===== src/rtl/vend_pkg.sv =====
// Shared definitions for the vending controller: state encoding and coin width.
package vend_pkg;

    typedef enum logic [1:0] {
        IDLE   = 2'd0,
        CREDIT = 2'd1,
        VEND   = 2'd2,
        CHANGE = 2'd3
    } state_e;

    localparam int COIN_W = 4;

endpackage


===== src/rtl/vend_price_lut.sv =====
// Combinational product price lookup with selector range check.
module vend_price_lut #(
    parameter int                   CW     = 8,
    parameter int                   N_PROD = 4,
    parameter int                   SEL_W  = 2,
    parameter logic [N_PROD*CW-1:0] PRICES = {8'd9, 8'd7, 8'd3, 8'd2}
) (
    input  logic [SEL_W-1:0] sel_id_i,
    output logic [CW-1:0]    price_o,
    output logic             in_range_o
);

    always_comb begin
        price_o    = '0;
        in_range_o = (int'(sel_id_i) < N_PROD);
        for (int i = 0; i < N_PROD; i++) begin
            if (int'(sel_id_i) == i) begin
                price_o = PRICES[i*CW +: CW];
            end
        end
    end

endmodule


===== src/rtl/vend_fsm_param.sv =====
// Vending controller: coin credit accumulation, product selection, dispense and
// change/refund hand-off to the hopper over a valid/ready handshake.
module vend_fsm_param
    import vend_pkg::*;
#(
    parameter int                   CW       = 8,
    parameter int                   N_PROD   = 4,
    parameter int                   SEL_W    = 2,
    parameter logic [N_PROD*CW-1:0] PRICES   = {8'd9, 8'd7, 8'd3, 8'd2},
    parameter logic [CW-1:0]        MAX_CRED = 8'd200
) (
    input  logic              clk,
    input  logic              rst,
    input  logic              coin_valid,
    input  logic [COIN_W-1:0] coin_value,
    input  logic              sel_valid,
    input  logic [SEL_W-1:0]  sel_id,
    input  logic              cancel,
    input  logic              change_ready,
    output logic [CW-1:0]     credit,
    output logic              coin_reject,
    output logic              dispense,
    output logic [SEL_W-1:0]  dispense_id,
    output logic              err_funds,
    output logic              err_sel,
    output logic              change_valid,
    output logic [CW-1:0]     change_amt,
    output logic              busy
);

    state_e           state_q, state_d;
    logic [CW-1:0]    credit_q, credit_d;
    logic [CW-1:0]    price_q, price_d;
    logic             coin_reject_q, coin_reject_d;
    logic             dispense_q, dispense_d;
    logic [SEL_W-1:0] dispense_id_q, dispense_id_d;
    logic             err_funds_q, err_funds_d;
    logic             err_sel_q, err_sel_d;
    logic             change_valid_q, change_valid_d;
    logic [CW-1:0]    change_amt_q, change_amt_d;
    logic             busy_q, busy_d;

    logic [CW-1:0]    lut_price;
    logic             lut_in_range;
    logic [CW:0]      coin_sum;
    logic             coin_ok;
    logic [CW-1:0]    remainder;

    vend_price_lut #(
        .CW     (CW),
        .N_PROD (N_PROD),
        .SEL_W  (SEL_W),
        .PRICES (PRICES)
    ) u_lut (
        .sel_id_i   (sel_id),
        .price_o    (lut_price),
        .in_range_o (lut_in_range)
    );

    // One extra bit on the sum so an overflowing coin is rejected rather than wrapping.
    assign coin_sum  = (CW+1)'(credit_q) + (CW+1)'(coin_value);
    assign coin_ok   = (coin_sum <= (CW+1)'(MAX_CRED));
    assign remainder = credit_q - price_q;

    always_comb begin
        state_d        = state_q;
        credit_d       = credit_q;
        price_d        = price_q;
        coin_reject_d  = 1'b0;
        dispense_d     = 1'b0;
        dispense_id_d  = '0;
        err_funds_d    = 1'b0;
        err_sel_d      = 1'b0;
        change_valid_d = change_valid_q;
        change_amt_d   = change_amt_q;

        case (state_q)
            IDLE, CREDIT: begin
                if (cancel && (state_q == CREDIT)) begin
                    state_d        = CHANGE;
                    change_valid_d = 1'b1;
                    change_amt_d   = credit_q;
                    coin_reject_d  = coin_valid;
                end else if (sel_valid) begin
                    coin_reject_d = coin_valid;
                    if (!lut_in_range) begin
                        err_sel_d = 1'b1;
                    end else if (credit_q < lut_price) begin
                        err_funds_d = 1'b1;
                    end else begin
                        state_d       = VEND;
                        price_d       = lut_price;
                        dispense_d    = 1'b1;
                        dispense_id_d = sel_id;
                    end
                end else if (cancel) begin
                    // Cancel with no credit does nothing, but still blocks a coin.
                    coin_reject_d = coin_valid;
                end else if (coin_valid) begin
                    if (coin_ok) begin
                        credit_d = coin_sum[CW-1:0];
                        if (coin_sum != '0) begin
                            state_d = CREDIT;
                        end
                    end else begin
                        coin_reject_d = 1'b1;
                    end
                end
            end
            VEND: begin
                coin_reject_d = coin_valid;
                credit_d      = remainder;
                if (remainder != '0) begin
                    state_d        = CHANGE;
                    change_valid_d = 1'b1;
                    change_amt_d   = remainder;
                end else begin
                    state_d = IDLE;
                end
            end
            CHANGE: begin
                coin_reject_d = coin_valid;
                if (change_ready) begin
                    state_d        = IDLE;
                    credit_d       = '0;
                    change_valid_d = 1'b0;
                    change_amt_d   = '0;
                end
            end
            default: begin
                state_d = IDLE;
            end
        endcase

        busy_d = (state_d == VEND) || (state_d == CHANGE);
    end

    always_ff @(posedge clk or posedge rst) begin
        if (rst) begin
            state_q        <= IDLE;
            credit_q       <= '0;
            price_q        <= '0;
            coin_reject_q  <= 1'b0;
            dispense_q     <= 1'b0;
            dispense_id_q  <= '0;
            err_funds_q    <= 1'b0;
            err_sel_q      <= 1'b0;
            change_valid_q <= 1'b0;
            change_amt_q   <= '0;
            busy_q         <= 1'b0;
        end else begin
            state_q        <= state_d;
            credit_q       <= credit_d;
            price_q        <= price_d;
            coin_reject_q  <= coin_reject_d;
            dispense_q     <= dispense_d;
            dispense_id_q  <= dispense_id_d;
            err_funds_q    <= err_funds_d;
            err_sel_q      <= err_sel_d;
            change_valid_q <= change_valid_d;
            change_amt_q   <= change_amt_d;
            busy_q         <= busy_d;
        end
    end

    assign credit       = credit_q;
    assign coin_reject  = coin_reject_q;
    assign dispense     = dispense_q;
    assign dispense_id  = dispense_id_q;
    assign err_funds    = err_funds_q;
    assign err_sel      = err_sel_q;
    assign change_valid = change_valid_q;
    assign change_amt   = change_amt_q;
    assign busy         = busy_q;

endmodule


===== config.mk =====
export PLATFORM = asap7
export DESIGN_NAME = vend_fsm_param
export DESIGN_NICKNAME = d
export VERILOG_FILES = /design/src/rtl/vend_pkg.sv /design/src/rtl/vend_price_lut.sv /design/src/rtl/vend_fsm_param.sv
export SDC_FILE = /design/constraint.sdc
export NUM_CORES = 1
export LEC_CHECK = 0
export ABC_AREA = 1
export ABC_CLOCK_PERIOD_IN_PS = 305
export BUFFER_PORTS_ARGS = -buffer_cell BUFx2_ASAP7_75t_R
export CAP_MARGIN = 20
export CORE_MARGIN = 0.75
export CORE_UTILIZATION = 35
export CORNER = BC
export CTS_CLUSTER_SIZE = 16
export DETAILED_ROUTE_END_ITERATION = 16
export GPL_TIMING_DRIVEN = 0
export PLACE_DENSITY = 0.66
export SLEW_MARGIN = 20
export SYNTH_ARGS = -nofsm -noshare
export SYNTH_HDL_FRONTEND = slang
export SYNTH_HIERARCHICAL = 1
export SYNTH_MINIMUM_KEEP_SIZE = 0
export SYNTH_SLANG_ARGS = --single-unit

===== constraint.sdc =====
# times in ps, capacitances in fF
create_clock -name clk -period 305 [get_ports clk]
set_input_delay 61 -clock clk [delete_from_list [all_inputs] [get_ports clk]]
set_output_delay 61 -clock clk [all_outputs]
set_load 2 [all_outputs]

==> results of run 1 <==
## worst max path at each step
stage | startpoint | endpoint | slack [ps] | depth (start not counted)
final | credit[1] | busy | -6 | 14
after global routing | credit[1] | change_amt[2] | -17 | 15
after CTS | credit[1] | change_amt[2] | -8 | 14
after detailed placement | credit[1] | change_amt[2] | -61 | 14
after global placement | credit[1] | change_amt[6] | -59 | 14
after floorplan | credit[1] | change_amt[0] | -34 | 14
## flip-flops by register name, summed over array words and instances, names as in the netlist, 2 cells and up
signal / flops
price_q: 8
dispense_id: 2
credit: 8
change_amt: 8
## cell families after synthesis
logic type / synth area share, %
buf+inv: 9.56
xor+xnor: 5.64
other cells: 0.330
compound gates: 21.7
flops: 31.4
fa+ha+maj: 2.89
simple gates: 28.5
## stage by stage
step                      total power, mW  utilization, %  setup TNS [ps]  hold slack [ps]  instance area, sq um
after CTS                            1.44            43.3           -61.2             31.5                  48.5
after global routing                 1.59            44.5            -148             31.0                  49.9
after detailed placement             1.26            41.2            -769             45.3                  46.2
after floorplan                      1.13               -            -337             49.6                  41.4
final                                1.53            44.5           -21.8             31.8                  49.9
after global placement               1.25            41.2            -733             45.1                  46.2
## layer usage
metal | wire length (um) | share of wire [%] | vias to the layer above
M5 | 15 | 2.0 | 0
M6 | 0 | 0 | 0
M2 | 304 | 40 | 1568
M7 | 0 | 0 | -
M3 | 392 | 51 | 130
M1 | - | - | 1115
M4 | 55 | 7.2 | 27
## layout by cell type, fill, tap and decap left out, types with 3 or more instances in the layout
cell type	instances
AND2x2	5
AND3x1	6
AO21x1	16
AO22x1	4
AOI21x1	15
BUFx2	42
BUFx3	24
BUFx4	5
BUFx6f	5
DFFASRHQNx1	33
FAx1	5
INVx1	37
INVx2	7
NAND2x1	40
NAND2x2	5
NAND3x1	12
NOR2x1	24
NOR2x2	6
NOR3x1	3
OA21x2	3
OAI21x1	25
OAI22x1	5
TIEHIx1	34
TIELOx1	4
XNOR2x2	3
XOR2x2	11
## what timing repair did
item                                    in CTS  in global routing
pin swaps                                   24                 18
setup buffers                               13                 10
gates resized for setup                      7                  2
hold buffers                                 0                  0
endpoints found under the hold margin        0                  0
endpoints found under the setup margin      19                 19
gates cloned                                 1                  1
## worst register-to-register path, stage delays in order (launching register included)
cell and delay [ps]:
DFFASRHQNx1 44, BUFx3 20, NAND2x2 9, OA21x2 16, AO22x2 18, FAx1 13
INVx1 16, FAx1 40, AND5x1 24, NAND2x1 17, NOR3x2 21, NAND2x2 21
BUFx3 17, AOI21x1 10, NAND2x1 11
## cell type report
class | count | area [sq um]
Tie cell | 38 | 1.66
Inverter | 49 | 2.51
Tap cell | 78 | 2.27
Clock buffer | 7 | 0.758
Fill cell | 605 | 62.1
Buffer | 14 | 1.37
Multi-Input combinational cell | 204 | 24.1
Timing Repair Buffer | 58 | 4.68
Sequential cell | 33 | 12.5
## where the power goes
part | leakage (nW) | internal [mW] | switching (mW) | total (mW)
clock network | 0.576 | 0.0581 | 0.0552 | 0.113
registers | 3.67 | 0.235 | 0.0538 | 0.288
logic | 22.3 | 0.504 | 0.627 | 1.13
==> results by group, run 1 <==
Placement
  • Post-DP HPWL: 590 um
  • Cells after DPL: 449
  • Final GP Congestion: 0.567
  • Port Buffers: 35
  • Pre-CTS WS: -61.0 ps

Route
  • DRT Pass-1 Iters: 4
  • WL per Instance: 1.60 um
  • Routed WL: 768 um
  • Mean number of vias per cell: 5.90
  • Iter 0 DRT Violations: 67
  • Antenna-violating nets left: 0
  • Drt drc: 0
  • Via count: 2,840

Synth
  • Most common cell in the netlist: NAND2x1
  • Synth Instances: 301
  • Post-synth top flop: DFFASRHQNx1
  • Post-synth top area cell: DFFASRHQNx1
  • Post-synth ARST share: 100%
  • Share of the synthesized area in the top cell type: 31.4%
  • Synth Register Bits: 33
  • Seq/Total Area, Yosys: 31.4%
  • Leading post-synthesis cells by cell area: DFFASRHQNx1 31%, NAND2x1 9.2%, OAI21x1 7.3%, NOR2x1 5.5%, NAND3x1 4.8%
  • Ys Warns: 33
  • Post-synthesis area per instance: 0.132 sq um
  • Commonest cells in the netlist: 42 x NAND2x1, 40 x INVx1, 33 x DFFASRHQNx1, 25 x NOR2x1, 25 x OAI21x1
  • Mapped cell area: 39.8 sq um
  • Post-synth cell types: 40

Cells and area
  • Fraction of layout instances using a drive strength above 1: 33.0%
  • Layout overhead on the synthesized area: 25.3%
  • Inserted Diodes: 0
  • Final Net Count: 420
  • Final std cells w/o fill: 481

STA
  • Worst slew pin tran: 213 ps
  • Achievable frequency: 3220 MHz
  • Period Utilization, post-route: 102%
  • Final hold violation count: 0
  • Fin crit period: 311 ps
  • Final Skew: 2.33 ps
  • Final setup viols: 8
  • Fin worst setup slack: -5.51 ps
  • Unrepaired setup endpoints after global routing: yes
  • Worst slew margin: 33.4%
  • Final Max Tran Viols: 0

CTS
  • Clk sinks: 33
  • CTS root buf: BUFx4
  • Worst-Skew Late Latency: 41 ps
  • Clk buf depth: 2
  • H-tree levels: 2
  • TritonCTS clock tree: built
  • TritonCTS Buffers: 5
  • Clk slew on worst S/H paths: 16 ps

Power and ir drop
  • Cell area power density: 30,700 mW/mm^2
  • Worst vdd ir: 9.94 mV
  • Leak Pwr: 26.5 nW

Floorplanning
  • Area of the core: 112 sq um
  • # IOs: 36
  • Core Rows: 39
  • Die height: 12.2 um
  • Initial cell density of the core: 35.5%
  • Die Wd: 12.2 um
  • Die area: 148 sq um

Setup path
  • Flop2flop setup slack: -6 ps
  • CP Cell Sequence: BUFx3 -> NAND2x2 -> OA21x2 -> AO22x2 -> FAx1 -> INVx1 -> FAx1 -> AND5x1 -> NAND2x1 -> NOR3x2 -> NAND2x2 -> BUFx3 -> AOI21x1 -> NAND2x1
  • Arr. time, crit path: 340 ps
  • R2R depth: 14
  • Critical path buffers and inverters: 3
  • Nature of the critical path endpoint: flip-flop
  • CP max stage delay: 44 ps
  • Required time of the critical path: 334 ps
  • Type of the worst setup path: flip-flop to flip-flop
  • Reg2reg end: busy
  • CP max stage cell: DFFASRHQNx1
  • Critical Path Fanout Max: 3
  • Startpoint class of the critical path: flip-flop
  • Launching point of the worst reg2reg path: credit[1]
  • Delay-heaviest family, CP: simple AND/OR/NAND/NOR gates

GRT
  • Largest net degree at the start of global routing: 34
  • All-Layer GR Usage: 6.46%
  • M3 usage: 13.3%
  • GRT M2 Usage: 15.0%
  • Global-route wire length before repair: 1250 um
  • M4 Usage GRT: 1.86%
  • Total gr overflow: 0
  • Vias in the first global route: 2,653
  • GRT busiest layer: M2

Run status
  • Failing checks: negative setup slack
  • Status: finished, violations left

Min path
  • Worst Hold Path Cells: 3
  • Hold EP: coin_reject
  • Min-Delay Path Class: primary input to flip-flop
  • Hold Crit Start: coin_valid

Flow run
  • Max capacitance violation total: 0
(Power assumes the default switching activity.)
==> inputs of run 2 (changes only) <==
Settings changed: PLACE_DENSITY 0.66 to not set, PLACE_DENSITY_LB_ADDON set to 0.2.
==> results by group, run 2 (synthesized netlist as in run 1, its figures left out) <==
Setup path
  • Startpoint class of the critical path: flip-flop
  • Required time of the critical path: 333 ps
  • Type of the worst setup path: flip-flop to flip-flop
  • Critical Path Fanout Max: 5
  • CP Cell Sequence: BUFx6f -> INVx4 -> NAND2x2 -> NAND2x1 -> AO22x2 -> FAx1 -> INVx1 -> FAx1 -> AND5x1 -> NAND2x1 -> NOR3x1 -> NAND2x2 -> NOR2x2 -> OAI21x1 -> NAND2x1
  • Nature of the critical path endpoint: flip-flop
  • CP max stage delay: 43 ps
  • Critical path buffers and inverters: 3
  • CP max stage cell: DFFASRHQNx1
  • Delay-heaviest family, CP: simple AND/OR/NAND/NOR gates
  • Critical Path Most Common Cell: NAND2x1
  • Arr. time, crit path: 336 ps

Route
  • Antenna-violating nets left: 0
  • WL per Instance: 1.69 um
  • Routed WL: 799 um
  • Iter 0 DRT Violations: 43
  • M4 wire len: 32 um
  • Mean number of vias per cell: 5.79
  • Routed M3 length: 407 um
  • Drt drc: 0
  • M2 Wirelength: 344 um
  • DRT Pass-1 Iters: 4
  • Via count: 2,745

Placement
  • Final GP Congestion: 0.566
  • Port Buffers: 35
  • Placement Cell Area: 46.2 sq um
  • Post-DP HPWL: 618 um
  • Cells after DPL: 449
  • Pre-CTS WS: -60.8 ps

STA
  • Unrepaired setup endpoints after global routing: yes
  • Final setup viols: 8
  • Final Max Tran Viols: 0
  • Fin worst setup slack: -2.41 ps
  • Worst hold slack: 30.6 ps
  • Period Utilization, post-route: 101%
  • Achievable frequency: 3250 MHz
  • Worst slew margin: 68.4%
  • Final hold violation count: 0
  • Fin crit period: 307 ps
  • Final Skew: 1.95 ps
  • Worst slew pin tran: 101 ps
  • Setup TNS: -13.6 ps

CTS
  • Clk sinks: 33
  • Worst-Skew Late Latency: 41 ps
  • TritonCTS Buffers: 5
  • Clk buf depth: 2
  • TritonCTS clock tree: built
  • CTS root buf: BUFx4
  • # hold bufs at CTS: 0
  • Clk slew on worst S/H paths: 16 ps
  • H-tree levels: 2

Cells and area
  • Leading cell types in the layout, fill and taps excluded: 42 x BUFx2, 40 x NAND2x1, 37 x INVx1
  • Post-route cell area: 49.0 sq um
  • Inserted Diodes: 0
  • Layout overhead on the synthesized area: 23.2%
  • Final core occ: 43.8%
  • Fraction of layout instances using a drive strength above 1: 31.6%
  • Final Net Count: 413
  • Commonest non-fill, non-tap cell in the layout: BUFx2
  • Final std cells w/o fill: 474

Floorplanning
  • Area of the core: 112 sq um
  • # IOs: 36
  • Initial cell density of the core: 35.5%
  • Die area: 148 sq um
  • Die height: 12.2 um
  • Core Rows: 39
  • Die Wd: 12.2 um

GRT
  • Global-route wire length before repair: 1330 um
  • Largest net degree at the start of global routing: 34
  • All-Layer GR Usage: 6.93%
  • Vias in the first global route: 2,691
  • Total gr overflow: 0

Power and ir drop
  • Worst vdd ir: 10.2 mV
  • Leak Pwr: 26.1 nW
  • Cell area power density: 29,400 mW/mm^2
  • Total power: 1.44 mW

Run status
  • Failing checks: negative setup slack
  • Status: finished, violations left

Flow run
  • Max capacitance violation total: 0

Min path
  • Min-Delay Path Class: primary input to flip-flop
==> run 2: timing repair <==
| action | 4_1_cts | 5_1_grt |
|---|---|---|
| gates cloned | 1 | 0 |
| endpoints found under the setup margin | 19 | 19 |
| setup buffers | 12 | 3 |
| resized for setup | 8 | 0 |
| pin swaps | 22 | 8 |
==> run 2: path summary, 6_finish.rpt <==
check,slack (ps),cells after the start,to,start
max,-2,15,change_amt[5],credit[1]
min,31,3,coin_reject,coin_valid
max reg2reg,-2,15,change_amt[5],credit[1]
min reg2reg,44,3,change_amt[4],change_amt[4]
max in group asynchronous,220,3,price_q[6],rst
min in group asynchronous,35,2,change_amt[1],rst
==> run 2: where the power goes <==
part           switching, mW  leakage (nW)  internal [mW]
combinational          0.598          21.9          0.443
sequential            0.0533          3.67          0.234
clock                 0.0565         0.576         0.0581
total                  0.708          26.1          0.736
==> run 2: final cells by class <==
class,count,area [sq um]
Sequential cell,33,12.5
Tap cell,78,2.27
Fill cell,616,63.0
Inverter,49,2.51
Clock buffer,7,0.758
Buffer,14,1.37
Timing Repair Buffer,52,4.27
Tie cell,38,1.66
Multi-Input combinational cell,203,23.7
==> run 2: tightest hold or removal path: cells and delay by family <==
family | cells | cell delay [ps]
buffers and inverters | 2 | 17
AOI/OAI and AO/OA | 1 | 6
==> run 2: metal layers <==
metal,part of all wire [%],global-route usage [%]
M2,43,16.0
M3,51,14.6
M4,4.0,1.69
M5,1.8,1.28
M6,0,0
M7,0,0
==> inputs of run 3 (changes only) <==
Settings changed: BUFFER_PORTS_ARGS -buffer_cell BUFx2_ASAP7_75t_R to -buffer_cell BUFx4_ASAP7_75t_R.
==> results by group, run 3 (synthesized netlist as in run 1, its figures left out) <==
Setup path
  • CP max stage cell: DFFASRHQNx1
  • Startpoint class of the critical path: flip-flop
  • Critical Path Fanout Max: 4
  • Critical path buffers and inverters: 3
  • Nature of the critical path endpoint: flip-flop
  • Type of the worst setup path: flip-flop to flip-flop
  • Arr. time, crit path: 341 ps
  • Required time of the critical path: 334 ps
  • CP max stage delay: 43 ps
  • Delay-heaviest family, CP: simple AND/OR/NAND/NOR gates
  • CP Cell Sequence: BUFx6f -> NAND2x2 -> OA21x2 -> AO22x2 -> FAx1 -> INVx1 -> FAx1 -> AND5x1 -> NAND2x1 -> NOR3x2 -> NAND2x2 -> BUFx3 -> AOI21x1 -> NAND2x1

Route
  • Antenna-violating nets left: 0
  • Via count: 2,830
  • WL per Instance: 1.63 um
  • Mean number of vias per cell: 5.84
  • Drt drc: 0
  • Iter 0 DRT Violations: 37
  • DRT Pass-1 Iters: 3
  • Routed WL: 789 um

Cells and area
  • Leading cell types in the layout, fill and taps excluded: 40 x NAND2x1, 40 x BUFx4, 37 x INVx1
  • Inserted Diodes: 0
  • Final core occ: 45.9%
  • Layout overhead on the synthesized area: 29.0%
  • Fraction of layout instances using a drive strength above 1: 33.7%
  • Final Net Count: 423
  • Post-route cell area: 51.4 sq um
  • Final std cells w/o fill: 485

STA
  • Final hold violation count: 0
  • Worst slew margin: 67.4%
  • Fin crit period: 312 ps
  • Worst slew pin tran: 104 ps
  • Worst hold slack: 37.0 ps
  • Final Max Tran Viols: 0
  • Unrepaired setup endpoints after global routing: yes
  • Final setup viols: 11
  • Setup TNS: -48.2 ps
  • Final Skew: 2.29 ps
  • Fin worst setup slack: -6.91 ps
  • Achievable frequency: 3210 MHz
  • Period Utilization, post-route: 102%

Power and ir drop
  • Worst vdd ir: 9.21 mV
  • Total power: 1.55 mW
  • Leak Pwr: 28.2 nW
  • Switch Pwr: 738 uW
  • Comb pwr share: 74.6%
  • Net Sw Frac: 47.6%
  • Sequential power share: 18.5%
  • Cell area power density: 30,200 mW/mm^2
  • Clock share of power: 6.9%
  • Internal power: 812 uW

GRT
  • Total gr overflow: 0
  • Largest net degree at the start of global routing: 34
  • Vias in the first global route: 2,688
  • Global-route wire length before repair: 1290 um
  • All-Layer GR Usage: 6.77%

Floorplanning
  • Area of the core: 112 sq um
  • Initial cell density of the core: 35.5%
  • Die Wd: 12.2 um
  • Die area: 148 sq um
  • Core Rows: 39
  • Die height: 12.2 um
  • # IOs: 36

Flow run
  • Max capacitance violation total: 0

Run status
  • Failing checks: negative setup slack
  • Status: finished, violations left

Placement
  • Post-DP HPWL: 603 um
  • Final GP Congestion: 0.568
  • Pre-CTS WS: -60.4 ps
  • Port Buffers: 35
  • Cells after DPL: 449
  • Placement Cell Area: 47.2 sq um

CTS
  • H-tree levels: 2
  • CTS root buf: BUFx4
  • TritonCTS Buffers: 5
  • TritonCTS clock tree: built
  • # hold bufs at CTS: 0
  • Clk slew on worst S/H paths: 16 ps
  • Clk sinks: 33
  • Worst-Skew Late Latency: 41 ps
  • Clk buf depth: 2

Min path
  • Min-Delay Path Class: primary input to flip-flop
-- run 3: cell count changes in the layout (fill, tap and decap cells not counted), sizes merged --
cell,previous run,this run
NAND3,13,14
BUF,73,83
-- run 3: area by class of cell --
type                            instances  area, sq um
Fill cell                             615         60.7
Multi-Input combinational cell        204         24.1
Sequential cell                        33         12.5
Timing Repair Buffer                   61         6.20
Inverter                               49         2.51
Tap cell                               78         2.27
Tie cell                               38         1.66
Buffer                                 14         1.37
Clock buffer                            8        0.729
-- run 3: routing by layer --
layer | GRT usage [%] | wire, um
M5 | 1.25 | 14
M6 | 0 | 0
M2 | 16.4 | 338
M3 | 13.6 | 390
M4 | 1.61 | 45
M7 | 0 | 0
-- run 3: path summary, 6_finish.rpt --
kind                          startpoint  depth (start not counted)            end  slack, ps
setup reg to reg               credit[1]                         14           busy         -7
min in group asynchronous            rst                          2  change_amt[1]         43
hold reg to reg            change_amt[3]                          3  change_amt[3]         44
max in group asynchronous            rst                          3     price_q[2]        210
hold / removal                coin_valid                          3    coin_reject         37
setup / recovery               credit[1]                         14           busy         -7
-- run 3: power groups by stage --
stage	sequential (mW)	combinational, mW	clock [mW]
2_1_floorplan	0.295	0.838	0
3_3_place_gp	0.302	0.981	0
3_5_place_dp	0.302	0.984	0
4_1_cts	0.288	1.07	0.110
5_1_grt	0.291	1.21	0.116
6_report	0.287	1.16	0.107
-- run 3: worst reg2reg max path, stage delays in order (launching register included) --
cell and delay [ps]:
DFFASRHQNx1 43, BUFx6f 18, NAND2x2 11, OA21x2 16, AO22x2 18, FAx1 13, INVx1 17, FAx1 42
AND5x1 24, NAND2x1 16, NOR3x2 21, NAND2x2 22, BUFx3 17, AOI21x1 11, NAND2x1 11
-- run 3: timing repair --
| action | in CTS | in global routing |
|---|---|---|
| setup endpoints to repair | 19 | 19 |
| pin swaps | 27 | 10 |
| cloned | 1 | 1 |
| setup buffers | 15 | 9 |
| resized for setup | 8 | 2 |
| endpoints found under the hold margin | 0 | 0 |
